<file path="src/rtl/fpu_sequencer_pkg.sv">
// Shared encodings for the FPU command sequencer: op codes, word packing,
// response flag positions and controller states.
package fpu_sequencer_pkg;

    localparam int W_WORD  = 23;
    localparam int W_FLAGS = 5;

    // {s, e[6:0], m[14:0]}
    localparam int S_BIT = 22;
    localparam int E_MSB = 21;
    localparam int E_LSB = 15;
    localparam int M_MSB = 14;

    localparam logic [2:0] OP_ADD  = 3'd0;
    localparam logic [2:0] OP_SUB  = 3'd1;
    localparam logic [2:0] OP_MUL  = 3'd2;
    localparam logic [2:0] OP_DIV  = 3'd3;
    localparam logic [2:0] OP_SQRT = 3'd4;

    localparam int FLAG_ZERO = 0;
    localparam int FLAG_OVF  = 1;
    localparam int FLAG_UNF  = 2;
    localparam int FLAG_TMO  = 3;
    localparam int FLAG_ILL  = 4;

    typedef enum logic [2:0] {
        ST_INIT,
        ST_IDLE,
        ST_ISSUE,
        ST_WAIT_BUSY,
        ST_WAIT_DONE,
        ST_WAIT_FIXED,
        ST_RESP
    } state_t;

    typedef logic [W_WORD-1:0] word_t;

    typedef struct packed {
        logic [2:0] op;
        word_t      a;
        word_t      b;
    } cmd_t;

    typedef struct packed {
        word_t              data;
        logic [W_FLAGS-1:0] flags;
    } rsp_t;

    function automatic logic op_legal(input logic [2:0] op);
        return op <= OP_SQRT;
    endfunction

endpackage

</file>
<file path="src/rtl/fpu_sequencer_watchdog.sv">
// Loadable down-counter shared by the sequencer's wait states; expire flags
// the terminal count so the owner decides what to do with it.
module seq_watchdog #(
    parameter int W = 6
) (
    input  logic         clk,
    input  logic         rst_n,
    input  logic         clear,
    input  logic         load,
    input  logic [W-1:0] load_val,
    input  logic         en,
    output logic         expire
);

    logic [W-1:0] count;

    always_ff @(posedge clk) begin
        if (!rst_n)
            count <= '0;
        else if (clear)
            count <= '0;
        else if (load)
            count <= load_val;
        else if (en && count != '0)
            count <= count - 1'b1;
    end

    // A load of N expires in the Nth enabled cycle after the load.
    assign expire = (count <= W'(1));

endmodule

</file>
<file path="src/rtl/fpu_sequencer.sv">
// Command-level controller for the fpu datapath: one operation in flight,
// single-cycle strobes, idle/fixed-wait completion, watchdog recovery.
module fpu_sequencer
    import fpu_sequencer_pkg::*;
#(
    parameter int TIMEOUT   = 63,
    parameter int SQRT_WAIT = 20
) (
    input  logic        clk,
    input  logic        rst_n,
    input  logic        cmd_valid,
    output logic        cmd_ready,
    input  logic [2:0]  cmd_op,
    input  logic [22:0] cmd_a,
    input  logic [22:0] cmd_b,
    output logic        rsp_valid,
    input  logic        rsp_ready,
    output logic [22:0] rsp_data,
    output logic [4:0]  rsp_flags,
    output logic        fpu_reset,
    output logic        fpu_add,
    output logic        fpu_sub,
    output logic        fpu_mul,
    output logic        fpu_div,
    output logic        fpu_sqrt,
    output logic        fpu_reg1_s,
    output logic [6:0]  fpu_reg1_e,
    output logic [14:0] fpu_reg1_m,
    output logic        fpu_reg2_s,
    output logic [6:0]  fpu_reg2_e,
    output logic [14:0] fpu_reg2_m,
    input  logic        fpu_res_s,
    input  logic [6:0]  fpu_res_e,
    input  logic [14:0] fpu_res_m,
    input  logic        fpu_zero,
    input  logic        fpu_ovf,
    input  logic        fpu_unf,
    input  logic        fpu_idle
);

    localparam int WD_MAX = (TIMEOUT > SQRT_WAIT) ? TIMEOUT : SQRT_WAIT;
    localparam int WD_W   = $clog2(WD_MAX + 1);
    localparam logic [WD_W-1:0] WD_TIMEOUT = WD_W'(TIMEOUT);
    localparam logic [WD_W-1:0] WD_SQRT    = WD_W'(SQRT_WAIT);

    state_t          state, state_nx;
    cmd_t            cmd_q;
    rsp_t            rsp_q;
    logic            fpu_reset_q, fpu_reset_nx;
    logic            cap_res, cap_tmo;
    logic            wd_clear, wd_load, wd_en, wd_expire;
    logic [WD_W-1:0] wd_val;
    logic            accept;

    assign accept = cmd_valid && cmd_ready;

    seq_watchdog #(.W(WD_W)) u_wd (
        .clk      (clk),
        .rst_n    (rst_n),
        .clear    (wd_clear),
        .load     (wd_load),
        .load_val (wd_val),
        .en       (wd_en),
        .expire   (wd_expire)
    );

    // fpu_reset is registered so it stays high for the cycle after rst_n release
    always_ff @(posedge clk) begin
        if (!rst_n) begin
            state       <= ST_INIT;
            fpu_reset_q <= 1'b1;
        end else begin
            state       <= state_nx;
            fpu_reset_q <= fpu_reset_nx;
        end
    end

    always_comb begin
        state_nx     = state;
        fpu_reset_nx = 1'b0;
        cap_res      = 1'b0;
        cap_tmo      = 1'b0;
        wd_clear     = 1'b0;
        wd_load      = 1'b0;
        wd_en        = 1'b0;
        wd_val       = WD_TIMEOUT;
        case (state)
            ST_INIT: begin
                // Hold the budget while the FPU is still in reset; idle is undefined then.
                if (fpu_reset_q) begin
                    wd_load = 1'b1;
                end else begin
                    wd_en = 1'b1;
                    if (fpu_idle)
                        state_nx = ST_IDLE;
                    else if (wd_expire)
                        fpu_reset_nx = 1'b1;
                end
            end
            ST_IDLE: begin
                wd_clear = 1'b1;
                if (accept)
                    state_nx = op_legal(cmd_op) ? ST_ISSUE : ST_RESP;
            end
            ST_ISSUE: begin
                wd_load = 1'b1;
                if (cmd_q.op == OP_SQRT) begin
                    wd_val   = WD_SQRT;
                    state_nx = ST_WAIT_FIXED;
                end else begin
                    state_nx = ST_WAIT_BUSY;
                end
            end
            ST_WAIT_BUSY: begin
                wd_en = 1'b1;
                if (!fpu_idle) begin
                    state_nx = ST_WAIT_DONE;
                end else if (wd_expire) begin
                    cap_tmo      = 1'b1;
                    fpu_reset_nx = 1'b1;
                    state_nx     = ST_RESP;
                end
            end
            ST_WAIT_DONE: begin
                wd_en = 1'b1;
                if (fpu_idle) begin
                    cap_res  = 1'b1;
                    state_nx = ST_RESP;
                end else if (wd_expire) begin
                    cap_tmo      = 1'b1;
                    fpu_reset_nx = 1'b1;
                    state_nx     = ST_RESP;
                end
            end
            ST_WAIT_FIXED: begin
                wd_en = 1'b1;
                if (wd_expire) begin
                    cap_res  = 1'b1;
                    state_nx = ST_RESP;
                end
            end
            ST_RESP: begin
                if (rsp_ready) begin
                    if (rsp_q.flags[FLAG_TMO]) begin
                        wd_load  = 1'b1;
                        state_nx = ST_INIT;
                    end else begin
                        state_nx = ST_IDLE;
                    end
                end
            end
            default: state_nx = ST_INIT;
        endcase
    end

    always_comb begin
        cmd_ready = (state == ST_IDLE);
        rsp_valid = (state == ST_RESP);
        fpu_add   = 1'b0;
        fpu_sub   = 1'b0;
        fpu_mul   = 1'b0;
        fpu_div   = 1'b0;
        fpu_sqrt  = 1'b0;
        if (state == ST_ISSUE) begin
            case (cmd_q.op)
                OP_ADD:  fpu_add  = 1'b1;
                OP_SUB:  fpu_sub  = 1'b1;
                OP_MUL:  fpu_mul  = 1'b1;
                OP_DIV:  fpu_div  = 1'b1;
                OP_SQRT: fpu_sqrt = 1'b1;
                default: ;
            endcase
        end
    end

    always_ff @(posedge clk) begin
        if (!rst_n) begin
            cmd_q <= '0;
            rsp_q <= '0;
        end else begin
            if (accept) begin
                cmd_q <= '{op: cmd_op, a: cmd_a, b: cmd_b};
                if (!op_legal(cmd_op)) begin
                    rsp_q.data            <= '0;
                    rsp_q.flags           <= '0;
                    rsp_q.flags[FLAG_ILL] <= 1'b1;
                end
            end
            if (cap_res) begin
                rsp_q.data             <= {fpu_res_s, fpu_res_e, fpu_res_m};
                rsp_q.flags            <= '0;
                rsp_q.flags[FLAG_ZERO] <= fpu_zero;
                rsp_q.flags[FLAG_OVF]  <= fpu_ovf;
                rsp_q.flags[FLAG_UNF]  <= fpu_unf;
            end
            if (cap_tmo) begin
                rsp_q.data            <= '0;
                rsp_q.flags           <= '0;
                rsp_q.flags[FLAG_TMO] <= 1'b1;
            end
        end
    end

    assign rsp_data   = rsp_q.data;
    assign rsp_flags  = rsp_q.flags;
    assign fpu_reset  = fpu_reset_q;
    assign fpu_reg1_s = cmd_q.a[S_BIT];
    assign fpu_reg1_e = cmd_q.a[E_MSB:E_LSB];
    assign fpu_reg1_m = cmd_q.a[M_MSB:0];
    assign fpu_reg2_s = cmd_q.b[S_BIT];
    assign fpu_reg2_e = cmd_q.b[E_MSB:E_LSB];
    assign fpu_reg2_m = cmd_q.b[M_MSB:0];

endmodule

</file>
<file path="config.mk">
export PLATFORM = asap7
export DESIGN_NAME = fpu_sequencer
export DESIGN_NICKNAME = d
export VERILOG_FILES = /design/src/rtl/fpu_sequencer_pkg.sv /design/src/rtl/fpu_sequencer_watchdog.sv /design/src/rtl/fpu_sequencer.sv
export SDC_FILE = /design/constraint.sdc
export NUM_CORES = 1
export LEC_CHECK = 0
export BUFFER_PORTS_ARGS = -buffer_cell BUFx3_ASAP7_75t_R
export CAP_MARGIN = 0
export CORE_MARGIN = 1
export CORE_UTILIZATION = 25
export CORNER = TC
export CTS_BUF_LIST = BUFx8_ASAP7_75t_R
export DETAILED_ROUTE_END_ITERATION = 10
export SETUP_SLACK_MARGIN = 2.0
export SLEW_MARGIN = 20
export SYNTH_ARGS = -nofsm -noshare
export SYNTH_HDL_FRONTEND = slang
export SYNTH_SLANG_ARGS = --single-unit
</file>
<file path="constraint.sdc">
# times in ps, capacitances in fF
create_clock -name clk -period 575 [get_ports clk]
set_input_delay 86.25 -clock clk [delete_from_list [all_inputs] [get_ports clk]]
set_output_delay 86.25 -clock clk [all_outputs]
set_load 0.5 [all_outputs]
</file>
== Yosys cells after proc, flatten, opt, wreduce, memory -nomap -nowiden ==
Index checks and enable logic that the tools add are counted.
Word-level totals
  register bits: 87
  input port bits: 80
  output and inout bits: 82
Cells by class
  $add $sub $neg: 1
  order comparisons: 2
  equal/unequal tests: 16
  muxes and demuxes: 44
  bitwise operators: 2
  reduce and logical (&&, ||, !) cells: 16
Operator list (number)
  28-bit 2-to-1 mux: 3
  3-bit 2-to-1 mux: 9
  6-bit 2-to-1 mux: 4
  1-bit 2-to-1 mux: 21
  3-bit one-hot mux with 7 select lines: 1
  3-bit by 2-bit equality test with 1-bit output (second input constant): 4
  3-bit equality test (second input constant): 4
  3-bit by 1-bit equality test with 1-bit output (second input constant): 2
  6-bit by 1-bit less-or-equal comparator with 1-bit output (second input constant): 1
  3-bit zero test: 2
  2-bit inequality test (second input constant): 3
  1-bit one-hot mux with 2 select lines: 3
  1-bit one-hot mux with 3 select lines: 2
  2-bit AND reduction: 3
  6-bit nonzero test: 1
  3-bit OR reduction: 2
  6-bit by 1-bit subtractor with 6-bit output (second input constant): 1
  4-bit 2-to-1 mux: 1
  2-bit by 1-bit inequality test with 1-bit output (second input constant): 2
  4-bit AND reduction: 1
  2-bit nonzero test: 2
  2-bit OR reduction: 2
  3-bit less-or-equal comparator (second input constant): 1
  3-bit inequality test (second input constant): 1
  other kinds (3): 5

== Depth between registers and ports, before layout ==
Gate-level depths: netlist of the first run.
  word-level depth: 6
  depth in mapped cells: 8

== By module ==
From an unflattened synthesis of the first run, not the netlist that was laid out.
Second synthesis, totals
  cell total of the unflattened synthesis: 530
  area total of the unflattened synthesis: 63.773 µm²
By module, submodules not included
  fpu_sequencer: times used 1, cells an instance 486, area each 58.276 µm², seq. area each 23.620 µm²
  seq_watchdog: times used 1, cells an instance 44, area each 5.497 µm², seq. area each 1.750 µm²

== Worst setup path after synthesis of the first run ==
OpenSTA, ideal clock, no wires.
  path type: reg2reg
  start point: reg u_wd.count[2]
  end point: reg rsp_q (netlist bit rsp_data[10])
  setup time: 18.0 ps
  data arrival time: 257.4 ps
  data required time: 557.0 ps
  slack: 299.6 ps
  cell stages (with the launch flop): 8
  period minus slack after synthesis: 275.4 ps
  cell sequence: DFFHQNx1 AND4x2 AND5x1 OR2x2 BUFx6f BUFx6f AND2x2 OA21x2
On the way
  word-level cells in the longest chain between the ends: 5
Ends and longest elaborated chain
  start: declaration: line fpu_sequencer_watchdog.sv:15  | logic [W-1:0] count;
  start signal: assignment: line fpu_sequencer_watchdog.sv:23  | count <= load_val;
  start signal: assignment: line fpu_sequencer_watchdog.sv:25  | count <= count - 1'b1;
  6-bit by 1-bit less-or-equal comparator with 1-bit output (*): line fpu_sequencer_watchdog.sv:29  | assign expire = (count <= W'(1));
  1-bit 2-to-1 mux (*): line fpu_sequencer.sv:118, fpu_sequencer.sv:129, fpu_sequencer.sv:137
  1-bit one-hot mux with 2 select lines, or another cell as far along: line fpu_sequencer.sv:87  | case (state)
  2-bit inequality test (no source line), or another cell as far along
  2-bit AND reduction (no source line) or 2-bit OR reduction (tied branches)
  end: declaration: line fpu_sequencer.sv:48  | rsp_t rsp_q;
Every way passes the cells marked *; elsewhere a longest branch is shown, timed or not.
A chain may end at the register's enable or synchronous reset.

== Worst setup path after layout of the first run ==
  start point: reg state[0]
  end point: out cmd_ready
On the way
  word-level cells in the longest chain between the ends: 1
Ends and longest elaborated chain
  start: declaration: line fpu_sequencer.sv:46  | state_t state, state_nx;
  start signal: assignment: line fpu_sequencer.sv:73  | state <= state_nx;
  3-bit by 1-bit equality test with 1-bit output: line fpu_sequencer.sv:157  | cmd_ready = (state == ST_IDLE);
  end: declaration: line fpu_sequencer.sv:12  | output logic cmd_ready,
No other way between the ends.

==> metrics.cfg, run 1 <==
[final_layout]
antenna_cells = 0
stdcell_area_um2 = 75.4
syn2layout_area_growth_pct = 21.6
fin_util_pct = 30.6
nNetsFinal = 693
layout-drive-gt1-share_pct = 49.9
fin_cells = 733
nFillCells = 1118

[floorplanning]
core_area_um2 = 246
die_w_um = 17.7
initial_core_util_pct = 25.2
pin_count = 162
rows = 58
die_h_um = 17.7
die_area_um2 = 315

[drt]
drt.antenna.violating_nets = 0
first_pass_iters = 4
via_per_inst = 6.18
drc = 0
initialDrtViolationCount = 129
routed_wl_um = 1420
post_drt_wl_per_cell_um = 1.93
vias = 4529

[power_and_ir_drop]
p_total_uw = 673
ir_worst_vdd_mv = 2.11
power_density_nw_per_um2 = 8920
total_leakage_power_nw = 78.7

[clock_network]
clk_path_buf_depth = 2
root_buffer = BUFx8
cts_hold_buf = 0
cts.sinks = 87
postCtsSetupBuffers = 0
tritoncts = done
clkLatencyLatePin_ps = 55
cts_buffers = 9
cts_resized = 0
clk_pin_slew_ps = 20
htree_levels = 3

[yosys]
syn_avg_cell_area_um2 = 0.120
synthCells = 518
yosysWarnings = 1
synth-seq-cells = 87
syn_area_um2 = 62.0
netlist-cell-type-count = 32
synth_nets = 598
synth_seq_area_share_pct = 40.9

[placed_design]
dp_slack_ps = 174
dp_cells = 718
numPortBuffers = 161
place_congestion = 0.525
place_hpwl_um = 987
placed_cell_area_um2 = 73.2

[sta]
drv_slew = 0
hold_ws_ps = 59.3
timing.final.ws_setup_ps = 165
finClkSkew_ps = 3.22
layout_worst_path_cycle_share_pct = 71.3
tns_ps = 0
max_freq_mhz = 2440
period_needed_ps = 410
max-slew-margin-rel_pct = 52.1
finalHoldViolCount = 0
finalSetupViolations = 0
worst_pin_slew_ps = 153
rsz0062_at_grt = no

[setup_path]
worstPathRequired_ps = 489
start_kind = flip-flop
worst-setup-path-type = reg -> out
end_kind = output pin
worstPathArrival_ps = 324
critPathMaxFanout = 51
rrSetupSlack_ps = 196

[global_route]
grt_pass1_wl_um = 2160
grt_start_max_net_pins = 56
grtUsageTotal_pct = 5.34
grt_remaining_overflow = 0
grt_pass1_vias = 4118

[status]
status = finished clean

[run]
drv_cap = 0

[hold_path]
hold_path_class = in -> reg

[cell usage after synthesis]
master	instances	area (um^2)
OA21x2	31	3.16
AO221x2	1	0.160
NAND3x1	2	0.321
AND2x2	31	2.71
OR2x2	1	0.0875
AO21x1	56	4.90
OAI21x1	3	0.350
AND4x1	4	0.408
DFFHQNx1	87	25.4
NAND2x1	10	0.875
AO221x1	1	0.146
OR4x2	1	0.117
NOR2x1	28	2.45
BUFx12f	1	0.262
BUFx2	70	5.10
INVx1	89	3.89
OR3x1	5	0.437
XNOR2x2	3	0.481
XOR2x2	1	0.160
INVx2	1	0.0583
OA211x2	54	6.30
OR4x1	3	0.306
BUFx6f	7	1.02
BUFx3	2	0.175
AND3x1	12	1.05
AND5x1	3	0.350
AO211x2	1	0.233
AO32x1	4	0.467
OR5x1	1	0.117
AND4x2	2	0.233
INVx3	2	0.146
OA22x2	1	0.146
[flip-flops by register name, indices dropped and copies added (netlist names), 5 cells and up]
register,count
rsp_data,23
fpu_reg1_m,15
fpu_reg2_m,15
fpu_reg1_e,7
fpu_reg2_e,7
u_wd.count,6
rsp_flags,5
[worst max-delay path, cell delays in order (launching register included)]
cell,delay [ps]
DFFHQNx1,103
INVx3,35
AND3x1,34
BUFx6f,31
BUFx3,34
[path summary, 6_finish.rpt]
path	startpoint	to	cells past startpoint
max	state[0]	cmd_ready	4
min	cmd_b[5]	fpu_reg2_m[5]	2
max reg2reg	state[0]	rsp_data[18]	6
min reg2reg	rsp_flags[3]	rsp_flags[3]	2
[per-layer routing]
metal | track usage [%] | wire, um
M7 | 0 | 0
M5 | 2.19 | 76
M4 | 2.85 | 158
M3 | 8.65 | 571
M6 | 0 | 0
M2 | 12.9 | 610
[cell usage in the layout (no fill, tap or decap), types with 4 or more instances in the layout]
master,Yosys,layout
INVx1,89,90
NOR2x1,28,28
AND3x1,12,12
AND4x1,4,4
AND2x2,31,31
AO32x1,4,4
BUFx8,0,10
OR3x1,5,5
OA21x2,31,31
NAND2x1,10,10
DFFHQNx1,87,87
AO21x1,56,56
BUFx3,2,163
OA211x2,54,54
[cells by family after synthesis]
group                     share of synthesized area (%)
DFF                                                40.9
and+or+nand+nor                                    15.3
buffers and inverters                              17.2
xor gates and xnor gates                           1.03
AOI/OAI and AO/OA                                  25.6
[power breakdown]
group | leakage [nW] | internal, mW | switching (mW)
clock network | 2.87 | 0.0634 | 0.0676
logic | 56.5 | 0.154 | 0.118
registers | 19.3 | 0.242 | 0.0275
[area by class of cell]
type                       count  area [um^2]  share of cell area, %
multi-input combinational    259         26.0                   34.4
tap                          116         3.38                   4.49
timing repair buffer         164         14.4                   19.1
clock buffer                  10         1.75                   2.32
inverter                      92         4.10                   5.43
clock inverter                 5        0.423                  0.561
sequential                    87         25.4                   33.6
Note: power is estimated with default switching activity, not from simulation.
==> run 2, diff against run 1 <==
==> constraint.sdc (replaced) <==
# times in ps, capacitances in fF
create_clock -name clk -period 421 [get_ports clk]
set_input_delay 63.15 -clock clk [delete_from_list [all_inputs] [get_ports clk]]
set_output_delay 63.15 -clock clk [all_outputs]
set_load 0.5 [all_outputs]
==> metrics.cfg, run 2 (synthesis gave the netlist of run 1 again) <==
[status]
status = finished clean

[global_route]
grt_remaining_overflow = 0
grt_pass1_wl_um = 2230
grt_pass1_vias = 4235
grt_start_max_net_pins = 56
grtUsageTotal_pct = 5.53

[power_and_ir_drop]
clkPwrFrac_pct = 19.9
pwr-share-comb_pct = 41.2
switchingPower_uw = 295
p_sw_share_pct = 31.8
p_seq_share_pct = 38.9
total_leakage_power_nw = 79.3
power_density_nw_per_um2 = 12200
ir_worst_vdd_mv = 2.97
p_int_uw = 631

[setup_path]
worstPathArrival_ps = 293
cpPeakStageDelay_ps = 109
start_kind = flip-flop
r2r-start = state[2]
end_kind = output pin
critPathMaxFanout = 23
rrSetupSlack_ps = 102
crit_chain = AND3x1 -> BUFx3 -> BUFx3
worst-setup-path-type = reg -> out
worstPathRequired_ps = 358
r2r_cells = 6
path_buf_inv = 2
critical_path.most_common_cell = BUFx3
crit_family = flip-flops
reg2reg_to = rsp_data[19]
slowest_stage = DFFHQNx1

[floorplanning]
pin_count = 162
rows = 58
initial_core_util_pct = 25.2
core_area_um2 = 246
die_h_um = 17.7
die_area_um2 = 315
die_w_um = 17.7

[final_layout]
antenna_cells = 0
layout-drive-gt1-share_pct = 50.5
syn2layout_area_growth_pct = 22.3
fin_util_pct = 30.8
final_common_cell = BUFx3
final_cell_mix = BUFx3 (168), INVx1 (89), DFFHQNx1 (87)
nNetsFinal = 697
largest_register_ffs = 23

[clock_network]
tritoncts = done
clkLatencyLatePin_ps = 54
clk_pin_slew_ps = 20
cts_hold_buf = 0
cts_buffers = 9
cts_resized = 0
postCtsSetupBuffers = 0
clk_path_buf_depth = 2
htree_levels = 3
root_buffer = BUFx8
cts.sinks = 87

[hold_path]
hold_path_class = in -> reg
whs_path_depth = 2
min_to = fpu_reg1_m[1]
hp-start = cmd_a[1]

[placed_design]
place_hpwl_um = 1030
numPortBuffers = 161
place_congestion = 0.525

[sta]
max-slew-margin-rel_pct = 57.6
hold_ws_ps = 36.6
worst_pin_slew_ps = 136
drv_slew = 0
layout_worst_path_cycle_share_pct = 84.7
finalHoldViolCount = 0
rsz0062_at_grt = no
tns_ps = 0
finClkSkew_ps = 2.89
max_freq_mhz = 2800
finalSetupViolations = 0
period_needed_ps = 357

[drt]
drt.antenna.violating_nets = 0
drc = 0
via_per_inst = 6.14
post_drt_wl_per_cell_um = 1.95
initialDrtViolationCount = 65
routed_wl_um = 1440
vias = 4531
first_pass_iters = 2

[run]
drv_cap = 0

[run 2: cell types whose count changed in the layout (fill, tap and decap cells not counted), sizes merged]
cell,delta
INV,+1
BUF,+4
[run 2: area by class of cell]
cell class / count / area (um^2)
inverters: 92 / 4.10
clock inverters: 6 / 0.539
flip-flops and latches: 87 / 25.4
repair buffers: 168 / 14.7
clock buffers: 10 / 1.75
well taps: 116 / 3.38
multi-input cells: 259 / 26.0
fillers: 1147 / 170
[run 2: worst register-to-register path: stages (launching register included)]
cell and delay [ps]:
DFFHQNx1 89, INVx2 40, AND5x1 48, OR3x1 19, BUFx3 49, NOR2x1 43
OA21x2 29
[run 2: worst max-delay path by stage]
stage / from / to / slack [ps] / cells past startpoint
after floorplan: u_wd.count[2] / rsp_data[10] / 146 / 7
after global placement: state[1] / rsp_flags[4] / 110 / 5
after detailed placement: state[1] / rsp_flags[4] / 106 / 5
after CTS: state[1] / cmd_ready / 68 / 3
after global routing: state[1] / cmd_ready / 55 / 3
final: state[1] / cmd_ready / 64 / 3
[run 2: per-layer routing]
layer / up-vias / GRT usage, % / wire length [um]
M2: 2340 / 13.6 / 634
M7: - / 0 / 0
M6: 0 / 0 / 0
M3: 250 / 9.02 / 588
M1: 1854 / - / -
M5: 0 / 2.27 / 79
M4: 87 / 2.69 / 140
[run 2: power groups by stage]
stage	Combinational [mW]	Clock (mW)	Sequential, mW
after floorplan	0.338	0	0.361
after global placement	0.384	0	0.370
after detailed placement	0.384	0	0.370
after CTS	0.385	0.188	0.360
after global routing	0.404	0.195	0.363
final	0.381	0.184	0.360
[run 2: through the flow]
stage,worst slack (ps),instances,cell area (um^2),power [mW]
floorplan,146,518,62.0,0.700
global placement,110,722,73.5,0.755
detailed placement,106,722,73.5,0.754
CTS,68.1,738,75.8,0.933
global route,54.6,738,75.8,0.962
finish,64.4,738,75.8,0.925
==> run 3, diff against run 2 <==
==> constraint.sdc (replaced) <==
# times in ps, capacitances in fF
create_clock -name clk -period 310 [get_ports clk]
set_input_delay 46.5 -clock clk [delete_from_list [all_inputs] [get_ports clk]]
set_output_delay 46.5 -clock clk [all_outputs]
set_load 0.5 [all_outputs]
==> metrics.cfg, run 3 (synthesis gave the netlist of run 1 again) <==
[sta]
finalHoldViolCount = 0
max-slew-margin-rel_pct = 67.3
tns_ps = 0
finalSetupViolations = 0
period_needed_ps = 300
timing.final.ws_setup_ps = 10.3
layout_worst_path_cycle_share_pct = 96.7
rsz0062_at_grt = no
max_freq_mhz = 3340
drv_slew = 0
worst_pin_slew_ps = 105
finClkSkew_ps = 3.74

[placed_design]
dp_slack_ps = 33.9
place_congestion = 0.518
place_hpwl_um = 1070
numPortBuffers = 161

[drt]
drt.antenna.violating_nets = 0
initialDrtViolationCount = 110
routed_wl_um = 1450
via_per_inst = 6.12
post_drt_wl_per_cell_um = 1.94
vias = 4584
first_pass_iters = 4
drc = 0

[setup_path]
worstPathArrival_ps = 253
slowest_stage = DFFHQNx2
worstPathRequired_ps = 264
cpPeakStageDelay_ps = 74
worst-setup-path-type = reg -> out
rrSetupSlack_ps = 27
r2r-start = state[0]
critPathMaxFanout = 7
crit_family = flip-flops
start_kind = flip-flop
path_buf_inv = 3
r2r_cells = 7
crit_chain = BUFx4f -> NAND2x1 -> OR4x1 -> INVx1 -> BUFx3
cp_num_cells = 5
end_kind = output pin
reg2reg_to = rsp_data[21]

[hold_path]
hold_path_class = in -> reg
whs_path_depth = 2
min_to = fpu_reg2_m[13]
hp-start = cmd_b[13]

[clock_network]
clkLatencyLatePin_ps = 56
clk_path_buf_depth = 2
cts_hold_buf = 0
clk_pin_slew_ps = 20
tritoncts = done
root_buffer = BUFx8
cts.sinks = 87
htree_levels = 3
cts_buffers = 9

[global_route]
grtUsageTotal_pct = 5.62
grt_remaining_overflow = 0
grt_pass1_vias = 4296
grt_pass1_wl_um = 2260
grt_start_max_net_pins = 51

[floorplanning]
rows = 58
core_area_um2 = 246
pin_count = 162
die_w_um = 17.7
initial_core_util_pct = 25.2
die_h_um = 17.7
die_area_um2 = 315

[final_layout]
fin_util_pct = 31.3
layout-drive-gt1-share_pct = 51.7
final_common_cell = BUFx3
nNetsFinal = 708
largest_register_ffs = 23
final_cell_mix = BUFx3 (174), INVx1 (90), DFFHQNx1 (85)
antenna_cells = 0
nFillCells = 1163
syn2layout_area_growth_pct = 24.1

[power_and_ir_drop]
ir_worst_vdd_mv = 3.79
power_density_nw_per_um2 = 16500
total_leakage_power_nw = 81.4

[run]
drv_cap = 0

[status]
status = finished clean

==> run 3: what timing repair did <==
item	in CTS	in global routing
gates resized for setup	2	2
setup buffers	0	2
setup endpoints to repair	6	6
==> run 3: where the power goes <==
| group | total [mW] | internal [mW] | switching (mW) |
|---|---|---|---|
| logic | 0.544 | 0.305 | 0.239 |
| registers | 0.487 | 0.449 | 0.0374 |
| clock network | 0.241 | 0.110 | 0.131 |
==> run 3: final cells by class <==
cell class | instances | area [um^2] | share of cell area, %
sequential | 87 | 25.4 | 33.0
clock buffer | 9 | 1.57 | 2.05
inverter | 92 | 4.10 | 5.32
clock inverter | 7 | 0.598 | 0.777
tap | 116 | 3.38 | 4.40
multi-input combinational | 259 | 26.0 | 33.8
timing repair buffer | 179 | 15.9 | 20.7
==> run 3: worst max-delay path by stage <==
stage	slack [ps]	start	to
4_1_cts	3	state[0]	cmd_ready
3_3_place_gp	39	state[1]	u_wd.count[5]
3_5_place_dp	34	state[1]	u_wd.count[5]
6_report	10	state[0]	fpu_sqrt
5_1_grt	2	state[0]	fpu_sqrt
2_1_floorplan	35	u_wd.count[2]	rsp_data[10]
==> run 3: per-stage QoR <==
stage               area, um^2  power, mW  instances  hold WS (ps)
finish                    77.0       1.27        749          19.2
global route              77.0       1.32        749          15.6
CTS                       76.7       1.28        747          17.2
detailed placement        74.5       1.04        731          70.6
global placement          74.5       1.04        731          71.9
floorplan                 62.0      0.950        518          59.6
==> run 3: metal layers <==
metal	GRT usage (%)	vias up	routed length, um
M4	3.10	102	166
M3	9.14	281	576
M2	13.1	2323	614
M1	-	1876	-
M6	0	0	0
M5	2.65	2	91
M7	0	-	0
